`config.mk`:
```
export PLATFORM = ihp-sg13g2
export DESIGN_NAME = serial_alu_sequencer
export DESIGN_NICKNAME = d
export VERILOG_FILES = /design/src/rtl/serial_alu_sequencer.sv
export SDC_FILE = /design/constraint.sdc
export NUM_CORES = 1
export LEC_CHECK = 0
export ABC_AREA = 0
export BUFFER_PORTS_ARGS = -buffer_cell sg13g2_buf_1
export CORE_MARGIN = 22
export CORE_UTILIZATION = 50
export CTS_BUF_LIST = sg13g2_buf_2
export DETAILED_ROUTE_END_ITERATION = 16
export PLACE_DENSITY = 0.74
export SYNTH_ARGS = -nofsm -noshare
export SYNTH_HDL_FRONTEND = slang
export SYNTH_SLANG_ARGS = --single-unit
```
`constraint.sdc`:
```
create_clock -name Clk -period 1.6 [get_ports Clk]
set_clock_uncertainty 0.05 [all_clocks]
set_input_delay 0.16 -clock Clk [delete_from_list [all_inputs] [get_ports Clk]]
set_output_delay 0.16 -clock Clk [all_outputs]
set_load 0.02 [all_outputs]
```
`src/rtl/serial_alu_sequencer.sv`:
```
// Bit-serial ALU sequencer: runs one 1-bit slice over WIDTH-bit operands, LSB first.
// Optional Zero/Ovf flag outputs are enabled by defining SERIAL_ALU_FLAGS_EN.
module serial_alu_sequencer #(
    parameter int WIDTH = 8
) (
    input  logic             Clk,
    input  logic             Reset,
    input  logic             Start,
    input  logic             Abort,
    input  logic [1:0]       Op,
    input  logic [WIDTH-1:0] InputA,
    input  logic [WIDTH-1:0] InputB,
    output logic             Ready,
    output logic             Busy,
    output logic             Done,
    output logic [WIDTH-1:0] Result,
    output logic             Cout
`ifdef SERIAL_ALU_FLAGS_EN
    ,
    output logic             Zero,
    output logic             Ovf
`endif
);

    localparam int CW = $clog2(WIDTH);

    localparam logic [1:0] S_IDLE = 2'd0;
    localparam logic [1:0] S_RUN  = 2'd1;
    localparam logic [1:0] S_DONE = 2'd2;

    localparam logic [1:0] OP_AND = 2'b00;
    localparam logic [1:0] OP_OR  = 2'b01;
    localparam logic [1:0] OP_SUB = 2'b11;

    logic [1:0]       state_q, state_d;
    logic [WIDTH-1:0] a_q, a_d;
    logic [WIDTH-1:0] b_q, b_d;
    logic [1:0]       op_q, op_d;
    logic [CW-1:0]    count_q, count_d;
    logic             carry_q, carry_d;
    logic [WIDTH-1:0] shift_q, shift_d;
    logic [WIDTH-1:0] result_q, result_d;
    logic             cout_q, cout_d;
`ifdef SERIAL_ALU_FLAGS_EN
    logic             zero_q, zero_d;
    logic             ovf_q, ovf_d;
`endif

    logic             is_arith;
    logic             sum_bit;
    logic             carry_out;
    logic             slice_bit;
    logic [WIDTH-1:0] next_shift;

    // The single 1-bit slice; B was already inverted at latch time for SUB.
    always_comb begin
        is_arith   = op_q[1];
        sum_bit    = a_q[0] ^ b_q[0] ^ carry_q;
        carry_out  = (a_q[0] & b_q[0]) | (a_q[0] & carry_q) | (b_q[0] & carry_q);
        case (op_q)
            OP_AND:  slice_bit = a_q[0] & b_q[0];
            OP_OR:   slice_bit = a_q[0] | b_q[0];
            default: slice_bit = sum_bit;
        endcase
        next_shift = {slice_bit, shift_q[WIDTH-1:1]};
    end

    always_comb begin
        state_d  = state_q;
        a_d      = a_q;
        b_d      = b_q;
        op_d     = op_q;
        count_d  = count_q;
        carry_d  = carry_q;
        shift_d  = shift_q;
        result_d = result_q;
        cout_d   = cout_q;
`ifdef SERIAL_ALU_FLAGS_EN
        zero_d   = zero_q;
        ovf_d    = ovf_q;
`endif
        case (state_q)
            S_IDLE: begin
                if (Start) begin
                    a_d     = InputA;
                    b_d     = (Op == OP_SUB) ? ~InputB : InputB;
                    op_d    = Op;
                    count_d = '0;
                    carry_d = (Op == OP_SUB);
                    shift_d = '0;
                    state_d = S_RUN;
                end
            end
            S_RUN: begin
                if (Abort) begin
                    state_d = S_IDLE;
                end else begin
                    shift_d = next_shift;
                    a_d     = a_q >> 1;
                    b_d     = b_q >> 1;
                    carry_d = is_arith & carry_out;
                    count_d = count_q + CW'(1);
                    if (count_q == CW'(WIDTH - 1)) begin
                        result_d = next_shift;
                        cout_d   = is_arith & carry_out;
`ifdef SERIAL_ALU_FLAGS_EN
                        zero_d   = (next_shift == '0);
                        // Overflow: carry into the MSB step differs from carry out of it.
                        ovf_d    = is_arith & (carry_q ^ carry_out);
`endif
                        state_d  = S_DONE;
                    end
                end
            end
            S_DONE:  state_d = S_IDLE;
            default: state_d = S_IDLE;
        endcase
    end

    always_ff @(posedge Clk or posedge Reset) begin
        if (Reset) begin
            state_q  <= S_IDLE;
            a_q      <= '0;
            b_q      <= '0;
            op_q     <= '0;
            count_q  <= '0;
            carry_q  <= 1'b0;
            shift_q  <= '0;
            result_q <= '0;
            cout_q   <= 1'b0;
`ifdef SERIAL_ALU_FLAGS_EN
            zero_q   <= 1'b0;
            ovf_q    <= 1'b0;
`endif
        end else begin
            state_q  <= state_d;
            a_q      <= a_d;
            b_q      <= b_d;
            op_q     <= op_d;
            count_q  <= count_d;
            carry_q  <= carry_d;
            shift_q  <= shift_d;
            result_q <= result_d;
            cout_q   <= cout_d;
`ifdef SERIAL_ALU_FLAGS_EN
            zero_q   <= zero_d;
            ovf_q    <= ovf_d;
`endif
        end
    end

    assign Ready  = (state_q == S_IDLE);
    assign Busy   = (state_q == S_RUN);
    assign Done   = (state_q == S_DONE);
    assign Result = result_q;
    assign Cout   = cout_q;
`ifdef SERIAL_ALU_FLAGS_EN
    assign Zero   = zero_q;
    assign Ovf    = ovf_q;
`endif

endmodule
```
# After elaboration in Yosys (flattened, before gate mapping)
# Cells that the tools add are included.
word_totals:
  regBits: 41
  latchBits: 0
  mem_bits_rw: 0
  mem_bits_ro: 0
  input_bits: 22
  output_inout_bits: 12
  word_cells: 57
  mem_count: 0
op_classes:
  n_addsub: 1
  multipliers: 0
  n_div: 0
  n_lt_le_gt_ge: 0
  n_eq_ne: 8
  shifts: 0
  muxes: 21
  n_bitwise: 11
  n_reduce_logical: 7
ops:
  columns: ["op", "n"]
  rows:
  - ["2-to-1 mux 8 bit", 7]
  - ["one-hot mux 8 bit (2 select lines)", 3]
  - ["inverter 8 bit", 1]
  - ["2-to-1 mux 2 bit", 3]
  - ["2-to-1 mux 3 bit", 2]
  - ["one-hot mux 3 bit (2 select lines)", 1]
  - ["AND reduction 3 bit", 2]
  - ["bitwise AND 1 bit", 4]
  - ["equality test 2 x 1 -> 1 bit (second input constant)", 2]
  - ["equality test 2 bit (second input constant)", 2]
  - ["zero test 2 bit", 2]
  - ["inequality test 2 bit (second input constant)", 2]
  - ["one-hot mux 1 bit (2 select lines)", 2]
  - ["one-hot mux 2 bit (2 select lines)", 1]
  - ["AND reduction 2 bit", 2]
  - ["adder 3 x 1 -> 3 bit (second input constant)", 1]
  - ["equality test 3 bit (second input constant)", 1]
  - ["inequality test 3 x 2 -> 1 bit (second input constant)", 1]
  - ["bitwise OR 1 bit", 3]
  - ["2-to-1 mux 1 bit", 2]
  - ["nonzero test 2 bit", 1]
  - ["bitwise XOR 1 bit", 2]
  - ["inverter 1 bit", 1]

# Logic depth before layout (Yosys ltp)
# Gate-level depths: netlist of the first run.
logic_depth:
  word_depth: 6
  depth_mapped: 6

# Least setup slack after synthesis of the first run
# No wires, ideal clock.
synth_timing:
  path_kind: "register to register"
  startpoint: "reg state_q[0]"
  endpoint: "reg op_q[0]"
  setup_time_ps: 122
  arrival_ps: 819
  required_time_ps: 1428
  setup_slack_ps: 610
  stages_incl_launch_ff: 5
  path_buffers: 1
  period_less_slack_ps: 990
  path_cell_list: "dfrbpq_1 nor2_1 and2_1 buf_2 mux2_1"
synth_via:
  elab_chain_cells: 2
synth_lines:
  columns: ["element", "line_no", "rtl"]
  rows:
  - ["from (decl)", "35", "logic [1:0] state_q, state_d;"]
  - ["from (signal assigned)", "136", "state_q <= state_d;"]
  - ["zero test 2 bit", null, null]
  - ["net Ready", "13", "output logic Ready,"]
  - ["AND reduction 2 bit (no source line)", null, null]
  - ["to (signal assigned)", "139", "op_q <= op_d;"]
  - ["to (decl)", "38", "logic [1:0] op_q, op_d;"]
# The timed path passes the listed nets, and every way through them passes these cells.
# A chain may end at the register's enable or synchronous reset.

# Worst setup path after layout of the first run
layout_timing:
  startpoint: "reg count_q[0]"
  endpoint: "reg result_q[2], in the netlist Result[2]"
layout_via:
  elab_chain_cells: 2
layout_lines:
  columns: ["element", "line_no", "rtl"]
  rows:
  - ["from (decl)", "39", "logic [CW-1:0] count_q, count_d;"]
  - ["from (signal assigned)", "140", "count_q <= count_d;"]
  - ["equality test 3 bit", "103", "if (count_q == CW'(WIDTH - 1)) begin"]
  - ["AND reduction 3 bit (no source line)", null, null]
  - ["to (signal assigned)", "143", "result_q <= result_d;"]
  - ["to (decl)", "42", "logic [WIDTH-1:0] result_q, result_d;"]
# No other way between the ends.

==> flow_summary_export.csv, run 1 <==
group,metric,value,unit
run_status,run_status,"complete, no violations",
placed_design,globalplace.congestion,0.507,
critical_path,endpoint_kind_of_the_worst_setup_timing_path,"flip-flop",
placed_design,post-dp-hpwl,4340,um
synth,ys_types,25,
final_layout,layout.nets,266,
timing,fmaxAchievable,0.836,GHz
hold_path,timing.hold.worst.class,"in -> reg",
grt,grt_max_degree,9,
clocking,cts-resized-gates,0,
floorplanning,placeableCoreArea,0.00655,sq mm
synth,syn_inst_count,189,
clocking,clk_latency,0.25,ns
routing,highest_layer,"Metal4",
critical_path,critPathKind,"reg -> reg",
routing,metal2_length,3260,um
synth,ys_ff_latch,40,
floorplanning,floorplan.die_area,0.0161,sq mm
clocking,numCtsBuffers,9,
timing,hold_viol_final,0,
synth,synthesis.yosys.warnings,1,
final_layout,final_cell_count_no_fill,242,
power,combPwrFrac,0.157,
routing,drtIter0Drc,37,
clocking,clkTransAtPathRegs,0.06,ns
timing,setup_viol_count_final,0,
synth,syn-mean-instance-area,18.2,sq um
clocking,clock-root-buffer,"buf_2",
hold_path,cells_on_worst_hold_path,3,
timing,hold_ws,0.0338,ns
timing,timing.final.crit_period,1.20,ns
power,power_switching_share,0.212,
final_layout,n_fill_cell,368,
floorplanning,chipWidth,127,um
timing,slew_violations,0,
grt,first_pass_grt_wire_length,8960,um
routing,metal3RoutedLength,2330,um
floorplanning,num_io_pins,34,
grt,globalRouteTotalUtil,0.0517,
placed_design,port_buffer_count,33,
timing,worst_slew_pin_slew,0.274,ns
clocking,clock_tree_from_tritoncts,"done",
critical_path,timing.critical_path.slowest_stage_cell,"buf_1",
floorplanning,die_height,127,um
critical_path,cp_cell_sequence,"and2_1 -> nand2_1 -> nor3_2 -> buf_1 -> mux2_1",
timing,rsz0062_at_grt,"no",
routing,detailedRoute.firstPassIterationCount,4,
synth,syn_area,0.00344,sq mm
routing,route.detailed.wl_per_inst,23.4,um
floorplanning,floorplan.tapcells,0,
power,max-vdd-ir-drop,3.06,mV
critical_path,crit_path_start_kind,"flip-flop",
grt,grt-ovfl-total,0,
routing,wl_metal4,62,um
clocking,tritoncts_sink_count,40,
clocking,max-clock-path-buffers,2,
final_layout,num_antenna_cells,0,
floorplanning,number_of_core_rows,21,
final_layout,multi_input_area,0.00129,sq mm
final_layout,final_layout_size_suffix_gt1_frac,0.0661,
grt,first_global_vias,1450,
critical_path,timing.critical_path.required,1.68,ns
timing,final.period_utilization,0.748,
power,internal_power,0.00189,W
routing,ant_nets,0,
routing,drt-vias-per-instance,5.69,
placed_design,dpl.cell_count,232,
power,power-per-cell-area,628,mW/mm^2
critical_path,arrival,1.28,ns
clocking,htreeDepth,3,
final_layout,flow.area_growth_from_synthesis,11.3,%
critical_path,worstRegToRegCells,5,
critical_path,crit_fanout,8,
power,switching_power,0.000509,W
routing,detail_route.drc_violations,0,
routing,vias,1378,
timing,slew_headroom,0.891,
synth,yosysSeqAreaShare,0.570,
critical_path,slowest_delay,0.25,ns
timing,setup_tns_final,0,ns
routing,route.final.wire_length,5650,um
power,pwr-share-seq,0.712,
power,clock_power_share,0.131,
job,timing.max_cap.violations,0,
grt,antenna_found_initial,0,
floorplanning,initial_core_util,0.524,
synth,synthesis.nets,211,
final_layout,register_area,0.00196,sq mm
power,static-leakage-power,185,nW
timing,fanout_violations,0,
power by group through the flow:
| stage | sequential, W | combinational, W | clock, W |
|---|---|---|---|
| final | 0.00171 | 0.000378 | 0.000315 |
| after CTS | 0.00171 | 0.000381 | 0.000322 |
| after global placement | 0.00173 | 0.000370 | 0 |
| after global routing | 0.00173 | 0.000425 | 0.000350 |
| after floorplan | 0.00170 | 0.000306 | 0 |
| after detailed placement | 0.00174 | 0.000378 | 0 |
synthesized netlist by cell type:
master / number / area share
dfrbpq_1: 40 / 0.57
and3_1: 1 / 0.0037
inv_2: 1 / 0.0021
buf_4: 2 / 0.0084
o21ai_1: 31 / 0.082
nor3_1: 4 / 0.011
nor2b_1: 1 / 0.0026
a21o_1: 2 / 0.0074
buf_1: 2 / 0.0042
mux2_1: 15 / 0.079
nor3_2: 2 / 0.0095
xor2_1: 1 / 0.0042
nor2_1: 14 / 0.030
nor2_2: 1 / 0.0032
xnor2_1: 9 / 0.038
buf_2: 6 / 0.016
nand2b_2: 1 / 0.0042
and2_1: 3 / 0.0079
inv_1: 15 / 0.024
nand2b_1: 1 / 0.0026
a21oi_1: 7 / 0.018
nand3_1: 1 / 0.0026
or4_1: 1 / 0.0042
nand2_1: 22 / 0.046
a22oi_1: 6 / 0.019
through the flow:
| step | power [W] | instance area (sq um) | util | worst slack, ns |
|---|---|---|---|---|
| 2_1_floorplan | 0.00201 | 3440 | - | 0.486 |
| 3_3_place_gp | 0.00210 | 3730 | 0.569 | 0.446 |
| 3_5_place_dp | 0.00211 | 3730 | 0.569 | 0.419 |
| 4_1_cts | 0.00241 | 3810 | 0.581 | 0.386 |
| 5_1_grt | 0.00250 | 3820 | 0.584 | 0.304 |
| 6_report | 0.00240 | 3820 | 0.584 | 0.404 |
cells by family after synthesis:
group,count (synthesis),share of synthesized area
buf+inv,26,0.0544
mux,15,0.0792
compound gates,46,0.127
xor+xnor,10,0.0422
simple gates,52,0.127
flops,40,0.570
final timing paths:
| path | from | end | slack (ns) |
|---|---|---|---|
| max in group asynchronous | Reset | shift_q[6] | 0.88 |
| hold / removal | Op[1] | op_q[1] | 0.03 |
| min in group asynchronous | Reset | carry_q | 0.20 |
| setup reg to reg | count_q[0] | Result[2] | 0.40 |
| setup / recovery | count_q[0] | Result[2] | 0.40 |
| hold reg to reg | b_q[6] | b_q[6] | 0.24 |
state kept, by name (all words and copies together) (netlist names):
| name | flops |
|---|---|
| count_q | 3 |
| Result | 8 |
| shift_q | 7 |
| carry_q | 1 |
| state_q | 2 |
| a_q | 8 |
| Cout | 1 |
| b_q | 8 |
| op_q | 2 |
worst max-delay path: cells and delay by family, from the launching register on:
family,cells,cell delay (ns)
DFF,1,0.21
buffers and inverters,1,0.25
and+or+nand+nor,3,0.35
muxes,1,0.22
per-layer routing:
metal / GRT usage / vias up
Metal5: 0 / -
Metal4: 0 / 0
Metal3: 0.0774 / 17
Metal2: 0.137 / 591
Metal1: - / 770
cell usage in the layout, fill, tap and decap left out, drive strengths merged, types with 2 or more instances in the layout:
cell / n
dfrbpq: 40
a21o: 2
nor3: 6
xnor2: 9
nand2: 22
nand2b: 2
a21oi: 7
inv: 16
a22oi: 6
and2: 3
mux2: 15
o21ai: 31
buf: 62
nor2: 15
final cells by class:
cell class,count,area share
clock buffer,9,0.0213
multi-input combinational,123,0.337
timing repair buffer,54,0.106
sequential,40,0.512
inverter,16,0.0232
repair_timing:
item	in CTS	in global routing
hold endpoints to repair	0	1
setup buffers	0	0
hold buffers	0	1
Power figures use the tool's default switching activity.
==> inputs of run 2 (changes only) <==
--- a/config.mk
+++ b/config.mk
@@ -5,13 +5,13 @@
 export SDC_FILE = /design/constraint.sdc
 export NUM_CORES = 1
 export LEC_CHECK = 0
-export ABC_AREA = 0
+export ABC_AREA = 1
 export BUFFER_PORTS_ARGS = -buffer_cell sg13g2_buf_1
 export CORE_MARGIN = 22
 export CORE_UTILIZATION = 50
 export CTS_BUF_LIST = sg13g2_buf_2
 export DETAILED_ROUTE_END_ITERATION = 16
-export PLACE_DENSITY = 0.74
+export PLACE_DENSITY = 0.77
 export SYNTH_ARGS = -nofsm -noshare
 export SYNTH_HDL_FRONTEND = slang
 export SYNTH_SLANG_ARGS = --single-unit
==> constraint.sdc (replaced) <==
create_clock -name Clk -period 1 [get_ports Clk]
set_clock_uncertainty 0.05 [all_clocks]
set_input_delay 0.1 -clock Clk [delete_from_list [all_inputs] [get_ports Clk]]
set_output_delay 0.1 -clock Clk [all_outputs]
set_load 0.02 [all_outputs]
==> flow_summary_export.csv, run 2 <==
group,metric,value,unit
placed_design,globalplace.congestion,0.486,
routing,vias,1542,
synth,yosys.area_share.xor_xnor,0.0290,
timing,worst_slew_pin_slew,0.227,ns
synth,synthMuxAreaShare,0.0104,
grt,grt-ovfl-total,0,
final_layout,layout.nets,311,
clocking,clock_tree_from_tritoncts,"done",
critical_path,worstRegToRegCells,8,
critical_path,crit_start,"state_q[0]",
routing,route.final.wire_length,5970,um
synth,synth_common_cells,"40 x dfrbpq_1, 39 x nor2_1, 33 x o21ai_1, 30 x nand2_1, 28 x inv_1",
placed_design,port_buffer_count,33,
critical_path,arrival,1.05,ns
clocking,numCtsBuffers,9,
hold_path,timing.hold.worst.class,"in -> reg",
final_layout,layout.cell_area.non_filler,0.00424,sq mm
synth,syn-mean-instance-area,16.1,sq um
timing,timing.final.crit_period,0.989,ns
synth,yosysSeqAreaShare,0.560,
grt,first_pass_grt_wire_length,9480,um
critical_path,worstReg2RegEnd,"Result[4]",
synth,yosysTopAreaCellShare,0.560,
critical_path,crit_path_start_kind,"flip-flop",
timing,hold_ws,0.0211,ns
routing,drtIter0Drc,78,
critical_path,setup.reg_to_reg.worst_slack,0.01,ns
synth,ys.flop_type,"dfrbpq_1",
grt,globalRouteTotalUtil,0.0530,
synth,synthSimpleGateAreaFrac,0.190,
timing,hold_viol_final,0,
hold_path,timing.hold.worst.start,"InputA[3]",
floorplanning,num_io_pins,34,
synth,post-synth-top-area-cell,"dfrbpq_1",
floorplanning,floorplan.tapcells,0,
clocking,htreeDepth,3,
routing,drt-vias-per-instance,5.37,
synth,synth_compound_area_frac,0.121,
power,static-leakage-power,178,nW
synth,largest_family_of_logic_cells_by_synthesized_area,"simple AND/OR/NAND/NOR gates",
clocking,max-clock-path-buffers,2,
clocking,clkTransAtPathRegs,0.06,ns
critical_path,timing.critical_path.required,1.06,ns
final_layout,most-common-layout-cells,"48 x buf_1, 39 x dfrbpq_1, 39 x nor2_1",
critical_path,critPathKind,"reg -> reg",
floorplanning,number_of_core_rows,21,
hold_path,cells_on_worst_hold_path,3,
synth,ys_types,21,
run_status,run_status,"complete, no violations",
timing,slew_violations,0,
floorplanning,placeableCoreArea,0.00663,sq mm
synth,yosysMostFrequentCell,"dfrbpq_1",
final_layout,flow.area_growth_from_synthesis,21.0,%
placed_design,postPlaceCellArea,0.00386,sq mm
grt,first_global_vias,1602,
job,timing.max_cap.violations,0,
critical_path,timing.rr.start,"state_q[0]",
grt,grt_max_degree,9,
timing,rsz0062_at_grt,"yes",
final_layout,num_antenna_cells,0,
final_layout,n_fill_cell,324,
synth,syn_inst_count,218,
floorplanning,die_height,128,um
hold_path,holdPathEnd,"a_q[3]",
clocking,tritoncts_sink_count,40,
critical_path,endpoint_kind_of_the_worst_setup_timing_path,"flip-flop",
timing,final.period_utilization,0.989,
power,power-per-cell-area,1030,mW/mm^2
timing,fanout_violations,0,
timing,slew_headroom,0.909,
clocking,clk_latency,0.24,ns
floorplanning,initial_core_util,0.528,
critical_path,crit_fanout,7,
floorplanning,floorplan.die_area,0.0163,sq mm
grt,antenna_found_initial,0,
routing,detail_route.drc_violations,0,
timing,fmaxAchievable,1.01,GHz
placed_design,post-dp-hpwl,4470,um
synth,synthesis.yosys.warnings,1,
synth,synthesis.nets,240,
final_layout,layout.cells.most_common,"buf_1",
routing,ant_nets,0,
routing,route.detailed.wl_per_inst,20.8,um
routing,detailedRoute.firstPassIterationCount,4,
timing,setup_viol_count_final,0,
floorplanning,chipWidth,128,um
power,max-vdd-ir-drop,7.34,mV
clocking,clock-root-buffer,"buf_2",
synth,top_area_cells_in_the_synthesized_netlist,"dfrbpq_1 56%, o21ai_1 8.6%, nor2_1 8.1%, nand2_1 6.2%, inv_1 4.4%",
synth,syn_area,0.00350,sq mm
synth,ys_ff_latch,40,
final_layout,final_layout_size_suffix_gt1_frac,0.139,
## run 2: cell types whose count changed in the layout (fill, tap and decap cells not counted), sizes merged, moves of 3 or more
cell	previous run	this run
xor2	1	7
nor3	6	0
inv	16	29
buf	62	75
nor2	15	42
mux2	15	2
and2	3	0
xnor2	9	0
nand2b	2	6
nand2	22	31
## run 2: how the worst max path moves through the flow
stage	end	slack, ns	cells after the start
after floorplan	b_q[0]	0.05	8
after detailed placement	count_q[1]	0.002	7
after global routing	Result[4]	-0.05	8
after CTS	a_q[4]	-0.02	8
final	Result[4]	0.01	8
after global placement	count_q[1]	0.06	7
## run 2: critical path, cell delays in order (launching register included)
cell and delay, ns:
dfrbpq_2 0.21, inv_2 0.03, nor2_2 0.08, nand2b_2 0.08, buf_1 0.09, nor2_2 0.09
inv_4 0.05, buf_8 0.08, o21ai_1 0.08
## run 2: report_power, final
part	internal, W	switching (W)
registers	0.00272	0.000157
clock network	0.000177	0.000312
logic	0.000473	0.000514
total	0.00337	0.000983
## run 2: repair_timing
action,in CTS,in global routing
pin swaps,1,5
gates resized for setup,11,16
setup buffers,2,6
hold buffers,3,0
hold endpoints to repair,3,0
setup endpoints to repair,2,29
## run 2: area by class of cell
class	count	area (sq um)	area share
flip-flops and latches	40	1960	0.463
clock buffers	9	81.6	0.0193
multi-input cells	140	1230	0.290
inverters	29	176	0.0415
repair buffers	69	787	0.186
## run 2: per-stage QoR
| step | setup TNS, ns | setup WS [ns] | std cells | total power (W) | util |
|---|---|---|---|---|---|
| floorplan | 0 | 0.0520 | 218 | 0.00348 | - |
| global placement | 0 | 0.0620 | 267 | 0.00369 | 0.582 |
| detailed placement | 0 | 0.00225 | 267 | 0.00373 | 0.582 |
| CTS | -0.0174 | -0.0157 | 281 | 0.00427 | 0.613 |
| global route | -0.323 | -0.0495 | 287 | 0.00456 | 0.639 |
| finish | 0 | 0.0112 | 287 | 0.00435 | 0.639 |
## run 2: per-layer routing
| layer | wire length (um) | GRT usage | vias up |
|---|---|---|---|
| Metal2 | 3380 | 0.140 | 659 |
| Metal1 | - | - | 855 |
| Metal3 | 2460 | 0.0799 | 28 |
| Metal5 | 0 | 0 | - |
| Metal4 | 128 | 0 | 0 |
## run 2: cell families (layout without fill, tap and decap cells)
family,after synthesis,in the layout
flip-flops,40,40
buffers and inverters,38,107
AO/OA/AOI/OAI,46,46
XOR/XNOR,7,7
multiplexers,2,2
AND/OR/NAND/NOR,85,85
